===== src/rtl/i8255_bus_master_if.sv =====
// Host request/response and 8255-style peripheral bus bundle.
// master: the bus master block; slave: host plus peripheral side.
interface i8255_bus_master_if;
  logic       req_valid;
  logic       req_ready;
  logic       req_we;
  logic [1:0] req_addr;
  logic [7:0] req_wdata;
  logic       rsp_valid;
  logic       rsp_we;
  logic [7:0] rsp_rdata;
  logic       cs;
  logic       rd;
  logic       wr;
  logic [1:0] a;
  logic [7:0] d_out;
  logic       d_oe;
  logic [7:0] d_in;

  modport master (
    input  req_valid, req_we, req_addr, req_wdata, d_in,
    output req_ready, rsp_valid, rsp_we, rsp_rdata,
    output cs, rd, wr, a, d_out, d_oe
  );

  modport slave (
    output req_valid, req_we, req_addr, req_wdata, d_in,
    input  req_ready, rsp_valid, rsp_we, rsp_rdata,
    input  cs, rd, wr, a, d_out, d_oe
  );
endinterface


===== src/rtl/i8255_bus_master.sv =====
// Sequences host requests into SETUP/STROBE/HOLD cycles on an 8255 bus.
// Define I8255_BM_SKID_EN for a one-entry request buffer.
module i8255_bus_master #(
  parameter int unsigned SETUP_CYC  = 1,
  parameter int unsigned STROBE_CYC = 2,
  parameter int unsigned HOLD_CYC   = 1
) (
  input  logic clk,
  input  logic reset,
  i8255_bus_master_if.master bus
);

  typedef enum logic [1:0] {
    IDLE,
    SETUP,
    STROBE,
    HOLD
  } state_e;

  localparam logic [3:0] SETUP_LD  = 4'(SETUP_CYC - 1);
  localparam logic [3:0] STROBE_LD = 4'(STROBE_CYC - 1);
  localparam logic [3:0] HOLD_LD   = 4'(HOLD_CYC - 1);

  state_e     state_q, state_d;
  logic [3:0] cnt_q, cnt_d;
  logic       cs_q, cs_d;
  logic       rd_q, rd_d;
  logic       wr_q, wr_d;
  logic [1:0] a_q, a_d;
  logic [7:0] dout_q, dout_d;
  logic       oe_q, oe_d;
  logic       we_q, we_d;
  logic       rsp_valid_q, rsp_valid_d;
  logic       rsp_we_q, rsp_we_d;
  logic [7:0] rsp_rdata_q, rsp_rdata_d;

  logic       ready;
  logic       launch;
  logic       l_we;
  logic [1:0] l_addr;
  logic [7:0] l_wdata;

`ifdef I8255_BM_SKID_EN
  logic       accept;
  logic       sb_vld_q, sb_vld_d;
  logic       sb_we_q, sb_we_d;
  logic [1:0] sb_addr_q, sb_addr_d;
  logic [7:0] sb_wdata_q, sb_wdata_d;

  // A buffered request always wins over the live input.
  always_comb begin
    ready      = !sb_vld_q && !reset;
    accept     = bus.req_valid && ready;
    launch     = (state_q == IDLE) && (sb_vld_q || accept);
    l_we       = sb_vld_q ? sb_we_q    : bus.req_we;
    l_addr     = sb_vld_q ? sb_addr_q  : bus.req_addr;
    l_wdata    = sb_vld_q ? sb_wdata_q : bus.req_wdata;
    sb_vld_d   = sb_vld_q;
    sb_we_d    = sb_we_q;
    sb_addr_d  = sb_addr_q;
    sb_wdata_d = sb_wdata_q;
    if (state_q == IDLE) begin
      sb_vld_d = 1'b0;
    end else if (accept) begin
      sb_vld_d   = 1'b1;
      sb_we_d    = bus.req_we;
      sb_addr_d  = bus.req_addr;
      sb_wdata_d = bus.req_wdata;
    end
  end

  always_ff @(posedge clk) begin
    if (reset) begin
      sb_vld_q   <= 1'b0;
      sb_we_q    <= 1'b0;
      sb_addr_q  <= 2'b00;
      sb_wdata_q <= 8'h00;
    end else begin
      sb_vld_q   <= sb_vld_d;
      sb_we_q    <= sb_we_d;
      sb_addr_q  <= sb_addr_d;
      sb_wdata_q <= sb_wdata_d;
    end
  end
`else
  always_comb begin
    ready   = (state_q == IDLE) && !reset;
    launch  = bus.req_valid && ready;
    l_we    = bus.req_we;
    l_addr  = bus.req_addr;
    l_wdata = bus.req_wdata;
  end
`endif

  always_comb begin
    state_d     = state_q;
    cnt_d       = cnt_q;
    cs_d        = cs_q;
    rd_d        = 1'b0;
    wr_d        = 1'b0;
    a_d         = a_q;
    dout_d      = dout_q;
    oe_d        = oe_q;
    we_d        = we_q;
    rsp_valid_d = 1'b0;
    rsp_we_d    = rsp_we_q;
    rsp_rdata_d = rsp_rdata_q;
    unique case (state_q)
      IDLE: begin
        cs_d = 1'b0;
        oe_d = 1'b0;
        if (launch) begin
          state_d = SETUP;
          cnt_d   = SETUP_LD;
          cs_d    = 1'b1;
          a_d     = l_addr;
          oe_d    = l_we;
          we_d    = l_we;
          if (l_we) dout_d = l_wdata;
        end
      end
      SETUP: begin
        if (cnt_q == 4'd0) begin
          state_d = STROBE;
          cnt_d   = STROBE_LD;
          rd_d    = !we_q;
          wr_d    = we_q;
        end else begin
          cnt_d = cnt_q - 4'd1;
        end
      end
      STROBE: begin
        if (cnt_q == 4'd0) begin
          state_d     = HOLD;
          cnt_d       = HOLD_LD;
          rsp_rdata_d = we_q ? 8'h00 : bus.d_in;
        end else begin
          cnt_d = cnt_q - 4'd1;
          rd_d  = !we_q;
          wr_d  = we_q;
        end
      end
      HOLD: begin
        if (cnt_q == 4'd0) begin
          state_d     = IDLE;
          cs_d        = 1'b0;
          oe_d        = 1'b0;
          rsp_valid_d = 1'b1;
          rsp_we_d    = we_q;
        end else begin
          cnt_d = cnt_q - 4'd1;
        end
      end
    endcase
  end

  always_ff @(posedge clk) begin
    if (reset) begin
      state_q     <= IDLE;
      cnt_q       <= 4'd0;
      cs_q        <= 1'b0;
      rd_q        <= 1'b0;
      wr_q        <= 1'b0;
      a_q         <= 2'b00;
      dout_q      <= 8'h00;
      oe_q        <= 1'b0;
      we_q        <= 1'b0;
      rsp_valid_q <= 1'b0;
      rsp_we_q    <= 1'b0;
      rsp_rdata_q <= 8'h00;
    end else begin
      state_q     <= state_d;
      cnt_q       <= cnt_d;
      cs_q        <= cs_d;
      rd_q        <= rd_d;
      wr_q        <= wr_d;
      a_q         <= a_d;
      dout_q      <= dout_d;
      oe_q        <= oe_d;
      we_q        <= we_d;
      rsp_valid_q <= rsp_valid_d;
      rsp_we_q    <= rsp_we_d;
      rsp_rdata_q <= rsp_rdata_d;
    end
  end

  assign bus.req_ready = ready;
  assign bus.rsp_valid = rsp_valid_q;
  assign bus.rsp_we    = rsp_we_q;
  assign bus.rsp_rdata = rsp_rdata_q;
  assign bus.cs        = cs_q;
  assign bus.rd        = rd_q;
  assign bus.wr        = wr_q;
  assign bus.a         = a_q;
  assign bus.d_out     = dout_q;
  assign bus.d_oe      = oe_q;

endmodule


===== src/flat_wrapper.sv =====
// flat-port wrapper written by rule: the top's interface ports become plain ports
module i8255_bus_master_flat 
#(
  parameter int unsigned SETUP_CYC  = 1,
  parameter int unsigned STROBE_CYC = 2,
  parameter int unsigned HOLD_CYC   = 1
)
  (clk, reset, bus_req_valid, bus_req_we, bus_req_addr, bus_req_wdata, bus_d_in, bus_req_ready, bus_rsp_valid, bus_rsp_we, bus_rsp_rdata, bus_cs, bus_rd, bus_wr, bus_a, bus_d_out, bus_d_oe);
  i8255_bus_master_if bus_i ();
  input  logic clk;
  input  logic reset;
  input wire logic [$bits(bus_i.req_valid)-1:0] bus_req_valid;
  input wire logic [$bits(bus_i.req_we)-1:0] bus_req_we;
  input wire logic [$bits(bus_i.req_addr)-1:0] bus_req_addr;
  input wire logic [$bits(bus_i.req_wdata)-1:0] bus_req_wdata;
  input wire logic [$bits(bus_i.d_in)-1:0] bus_d_in;
  output wire logic [$bits(bus_i.req_ready)-1:0] bus_req_ready;
  output wire logic [$bits(bus_i.rsp_valid)-1:0] bus_rsp_valid;
  output wire logic [$bits(bus_i.rsp_we)-1:0] bus_rsp_we;
  output wire logic [$bits(bus_i.rsp_rdata)-1:0] bus_rsp_rdata;
  output wire logic [$bits(bus_i.cs)-1:0] bus_cs;
  output wire logic [$bits(bus_i.rd)-1:0] bus_rd;
  output wire logic [$bits(bus_i.wr)-1:0] bus_wr;
  output wire logic [$bits(bus_i.a)-1:0] bus_a;
  output wire logic [$bits(bus_i.d_out)-1:0] bus_d_out;
  output wire logic [$bits(bus_i.d_oe)-1:0] bus_d_oe;
  assign bus_i.req_valid = bus_req_valid;
  assign bus_i.req_we = bus_req_we;
  assign bus_i.req_addr = bus_req_addr;
  assign bus_i.req_wdata = bus_req_wdata;
  assign bus_i.d_in = bus_d_in;
  assign bus_req_ready = bus_i.req_ready;
  assign bus_rsp_valid = bus_i.rsp_valid;
  assign bus_rsp_we = bus_i.rsp_we;
  assign bus_rsp_rdata = bus_i.rsp_rdata;
  assign bus_cs = bus_i.cs;
  assign bus_rd = bus_i.rd;
  assign bus_wr = bus_i.wr;
  assign bus_a = bus_i.a;
  assign bus_d_out = bus_i.d_out;
  assign bus_d_oe = bus_i.d_oe;
  i8255_bus_master #(.SETUP_CYC(SETUP_CYC), .STROBE_CYC(STROBE_CYC), .HOLD_CYC(HOLD_CYC)) u_core (.clk(clk), .reset(reset), .bus(bus_i));
endmodule

===== config.mk =====
export PLATFORM = ihp-sg13g2
export DESIGN_NAME = i8255_bus_master_flat
export DESIGN_NICKNAME = d
export VERILOG_FILES = /design/src/rtl/i8255_bus_master_if.sv /design/src/rtl/i8255_bus_master.sv /design/src/flat_wrapper.sv
export SDC_FILE = /design/constraint.sdc
export NUM_CORES = 1
export LEC_CHECK = 0
export CELL_PAD_IN_SITES_DETAIL_PLACEMENT = 2
export CELL_PAD_IN_SITES_GLOBAL_PLACEMENT = 2
export CORE_MARGIN = 22
export CORE_UTILIZATION = 35
export DETAILED_ROUTE_END_ITERATION = 12
export DONT_BUFFER_PORTS = 1
export PLACE_DENSITY = 0.88
export SYNTH_ARGS = -nofsm -noshare
export SYNTH_HDL_FRONTEND = slang
export SYNTH_SLANG_ARGS = --single-unit

===== constraint.sdc =====
create_clock -name clk -period 1.1 [get_ports clk]
set_clock_uncertainty 0.15 [all_clocks]
set_input_delay 0.165 -clock clk [delete_from_list [all_inputs] [get_ports clk]]
set_output_delay 0.165 -clock clk [all_outputs]
set_load 0.05 [all_outputs]

* After elaboration in Yosys (flattened, before gate mapping)
Index checks and enable logic that the tools add are counted.
Storage, ports and cells: bits of input ports 22, register bits after elaboration 31, logic and storage cells 60, output and inout port bits 25
Cells by class: equality and inequality tests 8, add/subtract/negate cells 1, reduce and logical (&&, ||, !) cells 15, multiplexer cells 23, bitwise gates (word level) 1
Operators with widths (number):
- 4-bit two-way mux | 4
- 4-bit one-hot mux with 4 select lines | 1
- 2-bit AND reduction | 5
- 1-bit two-way mux | 8
- 2-bit two-way mux | 4
- 8-bit two-way mux | 1
- 2-bit by 1-bit inequality test with 1-bit output, second input constant | 4
- 1-bit one-hot mux with 2 select lines | 4
- 2-bit one-hot mux with 4 select lines | 1
- 2-bit == test, second input constant | 2
- 4-bit zero test | 1
- 4-bit AND reduction | 1
- 4-bit by 1-bit subtractor with 4-bit output, second input constant | 1
- 3-bit AND reduction | 1
- 2-bit by 1-bit == test with 1-bit output, second input constant | 1
- 1-bit logical AND | 2
- 1-bit zero test | 2
- 2-bit zero test | 1
- 2-bit inequality test, second input constant | 1
- 2-bit nonzero test | 1
- 2-bit OR reduction | 1
- 1-bit NOT | 1

* Depth between registers and ports, before layout
Gate-level depths: netlist (run 1).
depth in word-level cells 5, mapped depth 6, mapped depth without buffers 4

* Least setup slack after synthesis (run 1)
No wires, ideal clock.
kind reg2reg, start reg u_core.state_q[0], end reg u_core.dout_q[7], in the netlist u_core.bus.d_out[7], cell stages (with the launch flop) 6, library setup time 126 ps, data arrival time 1227 ps, clock period less this slack 1503 ps, setup slack -403 ps, required time 824 ps, path buffers 1, path through dfrbpq_1 nor3_1 and3_1 buf_1 nand2_1 a21oi_1
Between the ends: word-level cells in the longest chain between the ends 4
RTL lines:
- start, declared | RTL line i8255_bus_master.sv:24 | state_e state_q, state_d;
- start signal, assigned | RTL line i8255_bus_master.sv:172 | state_q <= state_d;
- 2-bit zero test | RTL line i8255_bus_master.sv:87 | ready = (state_q == IDLE) && !reset;
- 1-bit logical AND | RTL line i8255_bus_master.sv:87
- named net bus_req_ready | RTL line flat_wrapper.sv:17 | output wire logic [$bits(bus_i.req_ready)-1:0] bus_req_ready;
- 1-bit logical AND | RTL line i8255_bus_master.sv:88 | launch = bus.req_valid && ready;
- 3-bit AND reduction (no source line)
- end signal, assigned | RTL line i8255_bus_master.sv:178 | dout_q <= dout_d;
- end, declared | RTL line i8255_bus_master.sv:30 | logic [7:0] dout_q, dout_d;
The timed path passes the listed nets, and every way through them passes these cells. A chain may end at the register's enable or synchronous reset.

* Worst setup path in the final report (run 1)
start reg u_core.cnt_q[0], end reg u_core.rsp_rdata_q[4], in the netlist u_core.bus.rsp_rdata[4]
Between the ends: word-level cells in the longest chain between the ends 2
RTL lines:
- start, declared | RTL line i8255_bus_master.sv:25 | logic [3:0] cnt_q, cnt_d;
- start signal, assigned | RTL line i8255_bus_master.sv:173 | cnt_q <= cnt_d;
- 4-bit zero test | RTL line i8255_bus_master.sv:133 | if (cnt_q == 4'd0) begin
- 2-bit AND reduction (no source line)
- end signal, assigned | RTL line i8255_bus_master.sv:183 | rsp_rdata_q <= rsp_rdata_d;
- end, declared | RTL line i8255_bus_master.sv:35 | logic [7:0] rsp_rdata_q, rsp_rdata_d;
Every way passes these cells.

==> impl_results.md, run 1 <==
- DRT Pass-1 Iters: 4
- DRT antenna net count: 0
- N_diodes: 0
- Most common cell after layout, fill and taps aside: buf_1
- Placement row count: 22
- Final Setup Violations: 8
- Failing checks: negative hold slack, negative setup slack
- Max cap viols: 0
- GRT Overall Usage: 5.39%
- Cells after Synth: 151
- DR WL Metal3: 2710 µm
- Core Region: 7150 µm²
- Final Hold Viols: 30
- Post-route insts no fill: 232
- Avg WL per Cell: 28.6 µm
- DRT iter0 DRCs: 45
- Clock Sink Count: 31
- Vias in the first global route: 1321
- Yosys top cell by area: dfrbpq_1
- FF/Latch Area: 1530 µm²
- Multi-input logic area: 1080 µm²
- DPL Wire Length: 5020 µm
- Slew margin rel.: 90.6%
- Synth area leaders: dfrbpq_1, a21oi_1, nand2_1
- Initial Util: 36.6%
- Layout cell share with drive strength beyond 1: 18.5%
- Pleak: 239 nW
- WP data arrival: 1.16 ns
- Filler Cells Inserted: 474
- CP required: 1.05 ns
- Final-stage net count: 250
- Die X: 130 µm
- Seq/Total Area, Yosys: 58.1%
- Worst Setup Start Kind: register
- Via/cell ratio: 5.38
- Power Density: 772 nW/µm²
- H-tree level count: 3
- CTS tree: done
- Post-Syn Area: 2610 µm²
- FF+latch count, synth: 31
- Initial antenna violation count: 0
- Routed WL: 6630 µm
- Post-synth top area share: 58.1%
- Minimum clock period: 1.21 ns
- Syn Area/Cell: 17.3 µm²
- Maximum vdd drop: 4.61 mV
- Routed length on Metal4: 94 µm
- DRC viols: 0
- Final max-slew violation count: 0
- Vias: 1248
- Placer congestion estimate: 0.541
- CTS Buffer Depth: 2
- Clock slew at reported path FFs: 0.04 ns
- IO Pins: 47
- Placed Instances: 209
- Die Ht: 130 µm
- Largest net degree at the start of global routing: 32
- Port bufs: 0
- Outcome: finished with violations
- Synth warn: 1
- CP Class: reg -> reg
- Worst-skew pair later-pin latency: 0.22 ns
- GR Overflow Total: 0
- Die area: 17000 µm²
- Hold Crit Class: in -> reg
- Num CTS Buffers: 9
- F_max: 0.827 GHz
- Worst Hold Slack: -0.158 ns
- Final worst setup slack: -0.109 ns
- Max Fanout on Critical Path: 8
- Tap cell count: 0
- Root Driver: buf_4
- Final Cell Area: 3430 µm²
- Global-route wire length before repair: 9740 µm
- R2r setup slk: -0.11 ns
- Cell variety after synth: 22
- Area grow syn2layout: 31.1%
- Routed length on Metal2: 3820 µm
- Highest-count cells in the layout ignoring fill and taps: buf_1, tiehi, dfrbpq_1
- Worst-Margin Slew: 0.237 ns
- Period utilization: 110%
- Max-fanout violation count: 0
- Crit end category: register
- RSZ-0062 raised after global routing: yes
- Dpl cell area: 3120 µm²
- Hold_buf cts: 1
## critical path: stages (launching register included)
cell and delay, ns:
dfrbpq_2 0.20, or4_2 0.28, nor3_2 0.15, buf_8 0.12, nand3b_1 0.11, a21oi_2 0.08
## logic make-up (layout without fill, tap and decap cells)
logic type | after synthesis | in the layout | share of synthesized area, %
AO/OA/AOI/OAI | 34 | 34 | 12.1
AND/OR/NAND/NOR | 72 | 72 | 25.1
other | 1 | 31 | 0.278
flip-flops | 31 | 31 | 58.1
buffers and inverters | 11 | 62 | 3.05
multiplexers | 2 | 2 | 1.39
## path summary, 6_finish.rpt
| kind | from | to | cells after the start |
|---|---|---|---|
| worst max-delay path | u_core.cnt_q[0] | u_core.bus.rsp_rdata[4] | 5 |
| worst min-delay path | reset | u_core.bus.rsp_we | 1 |
| worst max register to register | u_core.cnt_q[0] | u_core.bus.rsp_rdata[4] | 5 |
| worst min register to register | u_core.bus.d_out[4] | u_core.bus.d_out[4] | 2 |
## cells in the mapped netlist, drive strengths merged
master	n
nor4	1
nand3	7
a21o	2
nor3	2
inv	1
nor2b	4
or4	1
dfrbpq	31
nand3b	10
nand2	32
and3	2
tiehi	1
mux2	2
o21ai	3
and2	2
nor2	5
nand2b	2
or2	4
a21oi	29
buf	10
## layer usage
layer	vias to the layer above	track usage (%)	share of wire (%)
Metal5	-	0	0
Metal4	0	0	1.4
Metal3	20	7.91	41
Metal2	565	14.5	58
Metal1	663	-	-
## cell type report
type,instances,area share [%]
sequential,31,44.6
multi-input combinational,108,31.6
clock inverter,1,0.159
tie,31,6.56
inverter,1,0.159
timing repair buffer,46,12.1
clock buffer,14,4.87
## flip-flops by register name, summed over array words and instances, names as in the netlist
| name | flops |
|---|---|
| u_core.bus.rsp_rdata | 8 |
| u_core.bus.rd | 1 |
| u_core.bus.cs | 1 |
| u_core.cnt_q | 4 |
| u_core.bus.d_oe | 1 |
| u_core.bus.d_out | 8 |
| u_core.bus.wr | 1 |
| u_core.state_q | 2 |
| u_core.bus.rsp_we | 1 |
| u_core.we_q | 1 |
| u_core.bus.a | 2 |
| u_core.bus.rsp_valid | 1 |
## report_power, final
| part | total (mW) | switching (mW) | internal (mW) |
|---|---|---|---|
| clock network | 0.646 | 0.293 | 0.352 |
| registers | 1.65 | 0.0384 | 1.61 |
| logic | 0.354 | 0.223 | 0.131 |
## per-stage QoR
step | setup slack, ns | power (mW) | TNS, ns | hold slack (ns) | util, %
finish | -0.109 | 2.65 | -0.651 | -0.158 | 48.0
global placement | 0.0166 | 1.96 | 0 | 0.0848 | 43.6
detailed placement | -0.0548 | 1.98 | -0.211 | 0.0871 | 43.6
floorplan | -0.0504 | 1.89 | -0.417 | 0.118 | -
global route | -0.181 | 2.75 | -1.52 | -0.170 | 48.0
CTS | -0.0720 | 2.64 | -0.289 | -0.156 | 47.0
## timing repair
item | CTS | global route
setup buffers | 3 | 4
endpoints found under the hold margin | 31 | 30
endpoints found under the setup margin | 12 | 26
gates resized for setup | 5 | 13
pin swaps | 12 | 20
(Power assumes the default switching activity.)
==> run 2: changes to the inputs <==
Settings changed: PLACE_DENSITY 0.88 to 0.78.
==> impl_results.md, run 2 (synthesized netlist as in run 1, its figures left out) <==
- Outcome: finished with violations
- Failing checks: negative hold slack, negative setup slack
- Multi-input logic area: 1080 µm²
- Maximum vdd drop: 4.12 mV
- Setup_tns: -0.542 ns
- Most common cell after layout, fill and taps aside: buf_1
- Layout cell share with drive strength beyond 1: 19.2%
- Placement row count: 22
- Worst reg2reg startpoint: u_core.cnt_q[3]
- Routed length on Metal2: 3770 µm
- WP data arrival: 1.14 ns
- Final-stage net count: 252
- DR WL Metal3: 2780 µm
- RSZ-0062 raised after global routing: yes
- Clock slew at reported path FFs: 0.04 ns
- Minimum clock period: 1.20 ns
- GRT Overall Usage: 5.51%
- Global-route wire length before repair: 10100 µm
- Avg WL per Cell: 28.1 µm
- Final max-slew violation count: 0
- GR Overflow Total: 0
- R2r setup slk: -0.1 ns
- Initial antenna violation count: 0
- DRT antenna net count: 0
- Core Region: 7150 µm²
- CTS tree: done
- CTS Buffer Depth: 2
- FF/Latch Area: 1530 µm²
- DRT iter0 DRCs: 67
- Final worst setup slack: -0.0973 ns
- Root Driver: buf_4
- Worst R2R End: u_core.bus.rsp_rdata[7]
- Die Ht: 130 µm
- Die area: 17000 µm²
- Port bufs: 0
- Max Fanout on Critical Path: 8
- H-tree level count: 3
- Via/cell ratio: 5.39
- Final Setup Violations: 12
- Max-fanout violation count: 0
- Hold Crit Class: in -> reg
- Num CTS Buffers: 9
- Pleak: 236 nW
- Worst Setup Start Kind: register
- IO Pins: 47
- Tap cell count: 0
- Power Density: 767 nW/µm²
- Filler Cells Inserted: 474
- HP Start: reset
- Routed length on Metal4: 13 µm
- Die X: 130 µm
- Hold_buf cts: 1
- CP required: 1.04 ns
- Worst Hold Slack: -0.161 ns
- Initial Util: 36.6%
- DRC viols: 0
- Max layer used: Metal4
- Worst-Margin Slew: 0.238 ns
- Final Hold Viols: 30
- Clock Sink Count: 31
- Hold Path Stages: 1
- DPL Wire Length: 4930 µm
- F_max: 0.835 GHz
- Largest net degree at the start of global routing: 32
- DRT Pass-1 Iters: 4
- Max cap viols: 0
- Final core occ: 48.8%
- Crit end category: register
- Slew margin rel.: 90.5%
- Routed WL: 6570 µm
- Period utilization: 109%
- R2R depth: 5
- Placer congestion estimate: 0.519
- CP Class: reg -> reg
- N_diodes: 0
- Highest-count cells in the layout ignoring fill and taps: buf_1, tiehi, dfrbpq_1
- Hold EP: u_core.state_q[1]
- Vias: 1261
- Area grow syn2layout: 33.2%
- Vias in the first global route: 1431
- Worst-skew pair later-pin latency: 0.23 ns
## run 2: cell count changes in the layout (fill, tap and decap cells not counted), sizes merged
cell,previous run,this run
buf,59,61
## run 2: worst max-delay path by stage
stage                                    to              start  slack [ns]  depth (start not counted)
CTS                 u_core.bus.rsp_rdata[6]    u_core.cnt_q[0]       -0.07                          5
floorplan               u_core.bus.d_out[7]  u_core.state_q[1]       -0.05                          5
global placement    u_core.bus.rsp_rdata[3]    u_core.cnt_q[3]        0.02                          5
finish              u_core.bus.rsp_rdata[7]    u_core.cnt_q[3]        -0.1                          5
detailed placement  u_core.bus.rsp_rdata[7]    u_core.cnt_q[1]       -0.05                          6
global route        u_core.bus.rsp_rdata[7]    u_core.cnt_q[3]       -0.19                          5
## run 2: through the flow
step | power, mW | instances | cell area (µm²) | hold WS, ns | worst slack [ns]
2_1_floorplan | 1.89 | 181 | 2890 | 0.118 | -0.0504
3_3_place_gp | 1.97 | 210 | 3130 | 0.0833 | 0.0185
3_5_place_dp | 1.99 | 210 | 3130 | 0.0869 | -0.0544
4_1_cts | 2.65 | 228 | 3350 | -0.155 | -0.0657
5_1_grt | 2.78 | 234 | 3480 | -0.162 | -0.188
6_report | 2.67 | 234 | 3480 | -0.161 | -0.0973
## run 2: power by group
group	internal [mW]	switching, mW	total [mW]
Clock	0.353	0.295	0.648
Combinational	0.155	0.221	0.376
Sequential	1.61	0.0393	1.65
Total	2.12	0.556	2.67
## run 2: critical path, cell delays in order, from the launching register on
cell,delay (ns)
dfrbpq_2,0.20
or4_2,0.27
nor3_2,0.13
buf_8,0.11
nand3b_1,0.09
a21oi_1,0.11
## run 2: cell type report
type | count | area share, %
tie | 31 | 6.46
inverter | 1 | 0.156
clock inverter | 1 | 0.156
timing repair buffer | 48 | 13.5
multi-input combinational | 108 | 31.0
clock buffer | 14 | 4.79
sequential | 31 | 43.9
## run 2: per-layer routing
| metal | track usage (%) | vias to the layer above |
|---|---|---|
| Metal4 | 0 | 0 |
| Metal3 | 8.21 | 4 |
| Metal2 | 14.6 | 588 |
| Metal5 | 0 | - |
| Metal1 | - | 669 |
## run 2: what timing repair did
item,in CTS,in global routing
setup buffers,2,6
endpoints found under the setup margin,12,27
pin swaps,11,18
gates resized for setup,5,16
hold endpoints to repair,31,30
==> run 3: changes to the inputs <==
==> constraint.sdc (replaced) <==
create_clock -name clk -period 1.1 [get_ports clk]
set_clock_uncertainty 0.15 [all_clocks]
set_input_delay 0.11 -clock clk [delete_from_list [all_inputs] [get_ports clk]]
set_output_delay 0.11 -clock clk [all_outputs]
set_load 0.05 [all_outputs]
==> impl_results.md, run 3 (synthesized netlist as in run 1, its figures left out) <==
- IO Pins: 47
- Die area: 17000 µm²
- Core Region: 7150 µm²
- Hold Crit Class: in -> reg
- Avg WL per Cell: 28.1 µm
- Failing checks: negative hold slack, negative setup slack
- Clock slew at reported path FFs: 0.04 ns
- RSZ-0062 raised after global routing: yes
- Filler Cells Inserted: 483
- Post-route insts no fill: 231
- Maximum vdd drop: 4.12 mV
- Dpl cell area: 3130 µm²
- Period utilization: 109%
- F_max: 0.832 GHz
- DRT iter0 DRCs: 67
- Largest net degree at the start of global routing: 32
- Num CTS Buffers: 9
- Clock Sink Count: 31
- Max-fanout violation count: 0
- Hold_buf cts: 1
- CP required: 1.04 ns
- H-tree level count: 3
- Max Fanout on Critical Path: 8
- N_diodes: 0
- Worst Hold Slack: -0.214 ns
- Final-stage net count: 249
- Worst-skew pair later-pin latency: 0.23 ns
- DRC viols: 0
- Die Ht: 130 µm
- DRT antenna net count: 0
- WP data arrival: 1.14 ns
- CTS Buffer Depth: 2
- Most common cell after layout, fill and taps aside: buf_1
- Port bufs: 0
- Highest-count cells in the layout ignoring fill and taps: buf_1, tiehi, a21oi_1
- Final Setup Violations: 12
- Minimum clock period: 1.20 ns
- Final Hold Viols: 30
- Final Cell Area: 3430 µm²
- Placed Instances: 210
- Routed WL: 6500 µm
- Root Driver: buf_4
- Power Density: 775 nW/µm²
- Vias in the first global route: 1431
- Crit end category: register
- DPL Wire Length: 4930 µm
- Worst-Margin Slew: 0.238 ns
- Via/cell ratio: 5.32
- Die X: 130 µm
- Tap cell count: 0
- Slew margin rel.: 90.5%
- Outcome: finished with violations
- Pleak: 237 nW
- DRT Pass-1 Iters: 3
- Area grow syn2layout: 31.2%
- Final worst setup slack: -0.102 ns
- Vias: 1229
- Initial antenna violation count: 0
- CP Class: reg -> reg
- Global-route wire length before repair: 10100 µm
- GR Overflow Total: 0
- Layout cell share with drive strength beyond 1: 18.2%
- CTS tree: done
- Placer congestion estimate: 0.519
- Max cap viols: 0
- Setup_tns: -0.558 ns
- Worst Setup Start Kind: register
- Placement row count: 22
- Final core occ: 48.0%
- Initial Util: 36.6%
- Final max-slew violation count: 0
- GRT Overall Usage: 5.51%
[run 3: cell types whose count changed in the layout (fill, tap and decap cells not counted), sizes merged]
cell | before | now
buf | 61 | 58
[run 3: final cells by class]
| cell class | count | area [µm²] | area share (%) |
|---|---|---|---|
| inverters | 1 | 5.44 | 0.159 |
| repair buffers | 45 | 434 | 12.6 |
| flip-flops and latches | 31 | 1530 | 44.6 |
| multi-input cells | 108 | 1070 | 31.1 |
| clock buffers | 14 | 167 | 4.87 |
| tie cells | 31 | 225 | 6.56 |
| clock inverters | 1 | 5.44 | 0.159 |
[run 3: what timing repair did]
item,CTS,global route
gates cloned,0,0
pin swaps,11,15
setup buffers,2,3
endpoints found under the hold margin,31,30
endpoints found under the setup margin,12,27
resized for setup,4,12
[run 3: routing by layer]
metal	wire, µm	track usage (%)
Metal2	3780	14.6
Metal5	0	0
Metal3	2700	8.21
Metal4	16	0
[run 3: final timing paths]
path	endpoint	from	slack [ns]	cells after the start
max	u_core.bus.rsp_rdata[7]	u_core.cnt_q[0]	-0.10	5
min	u_core.state_q[1]	reset	-0.21	1
max reg2reg	u_core.bus.rsp_rdata[7]	u_core.cnt_q[0]	-0.10	5
min reg2reg	u_core.bus.rsp_rdata[0]	u_core.bus.rsp_rdata[0]	0.14	2
[run 3: report_power, final]
part	internal, mW	switching, mW
logic	0.145	0.217
clock network	0.353	0.295
registers	1.61	0.0398
[run 3: critical path, stage by stage (launching register included)]
cell and delay [ns]:
dfrbpq_2 0.20, or4_2 0.28, nor3_2 0.13, buf_8 0.11, nand3b_1 0.09, a21oi_1 0.11
[run 3: through the flow]
step / setup WS [ns] / power, mW
2_1_floorplan: -0.0504 / 1.89
3_5_place_dp: -0.0544 / 1.99
5_1_grt: -0.188 / 2.77
4_1_cts: -0.0657 / 2.65
3_3_place_gp: 0.0185 / 1.97
6_report: -0.102 / 2.66
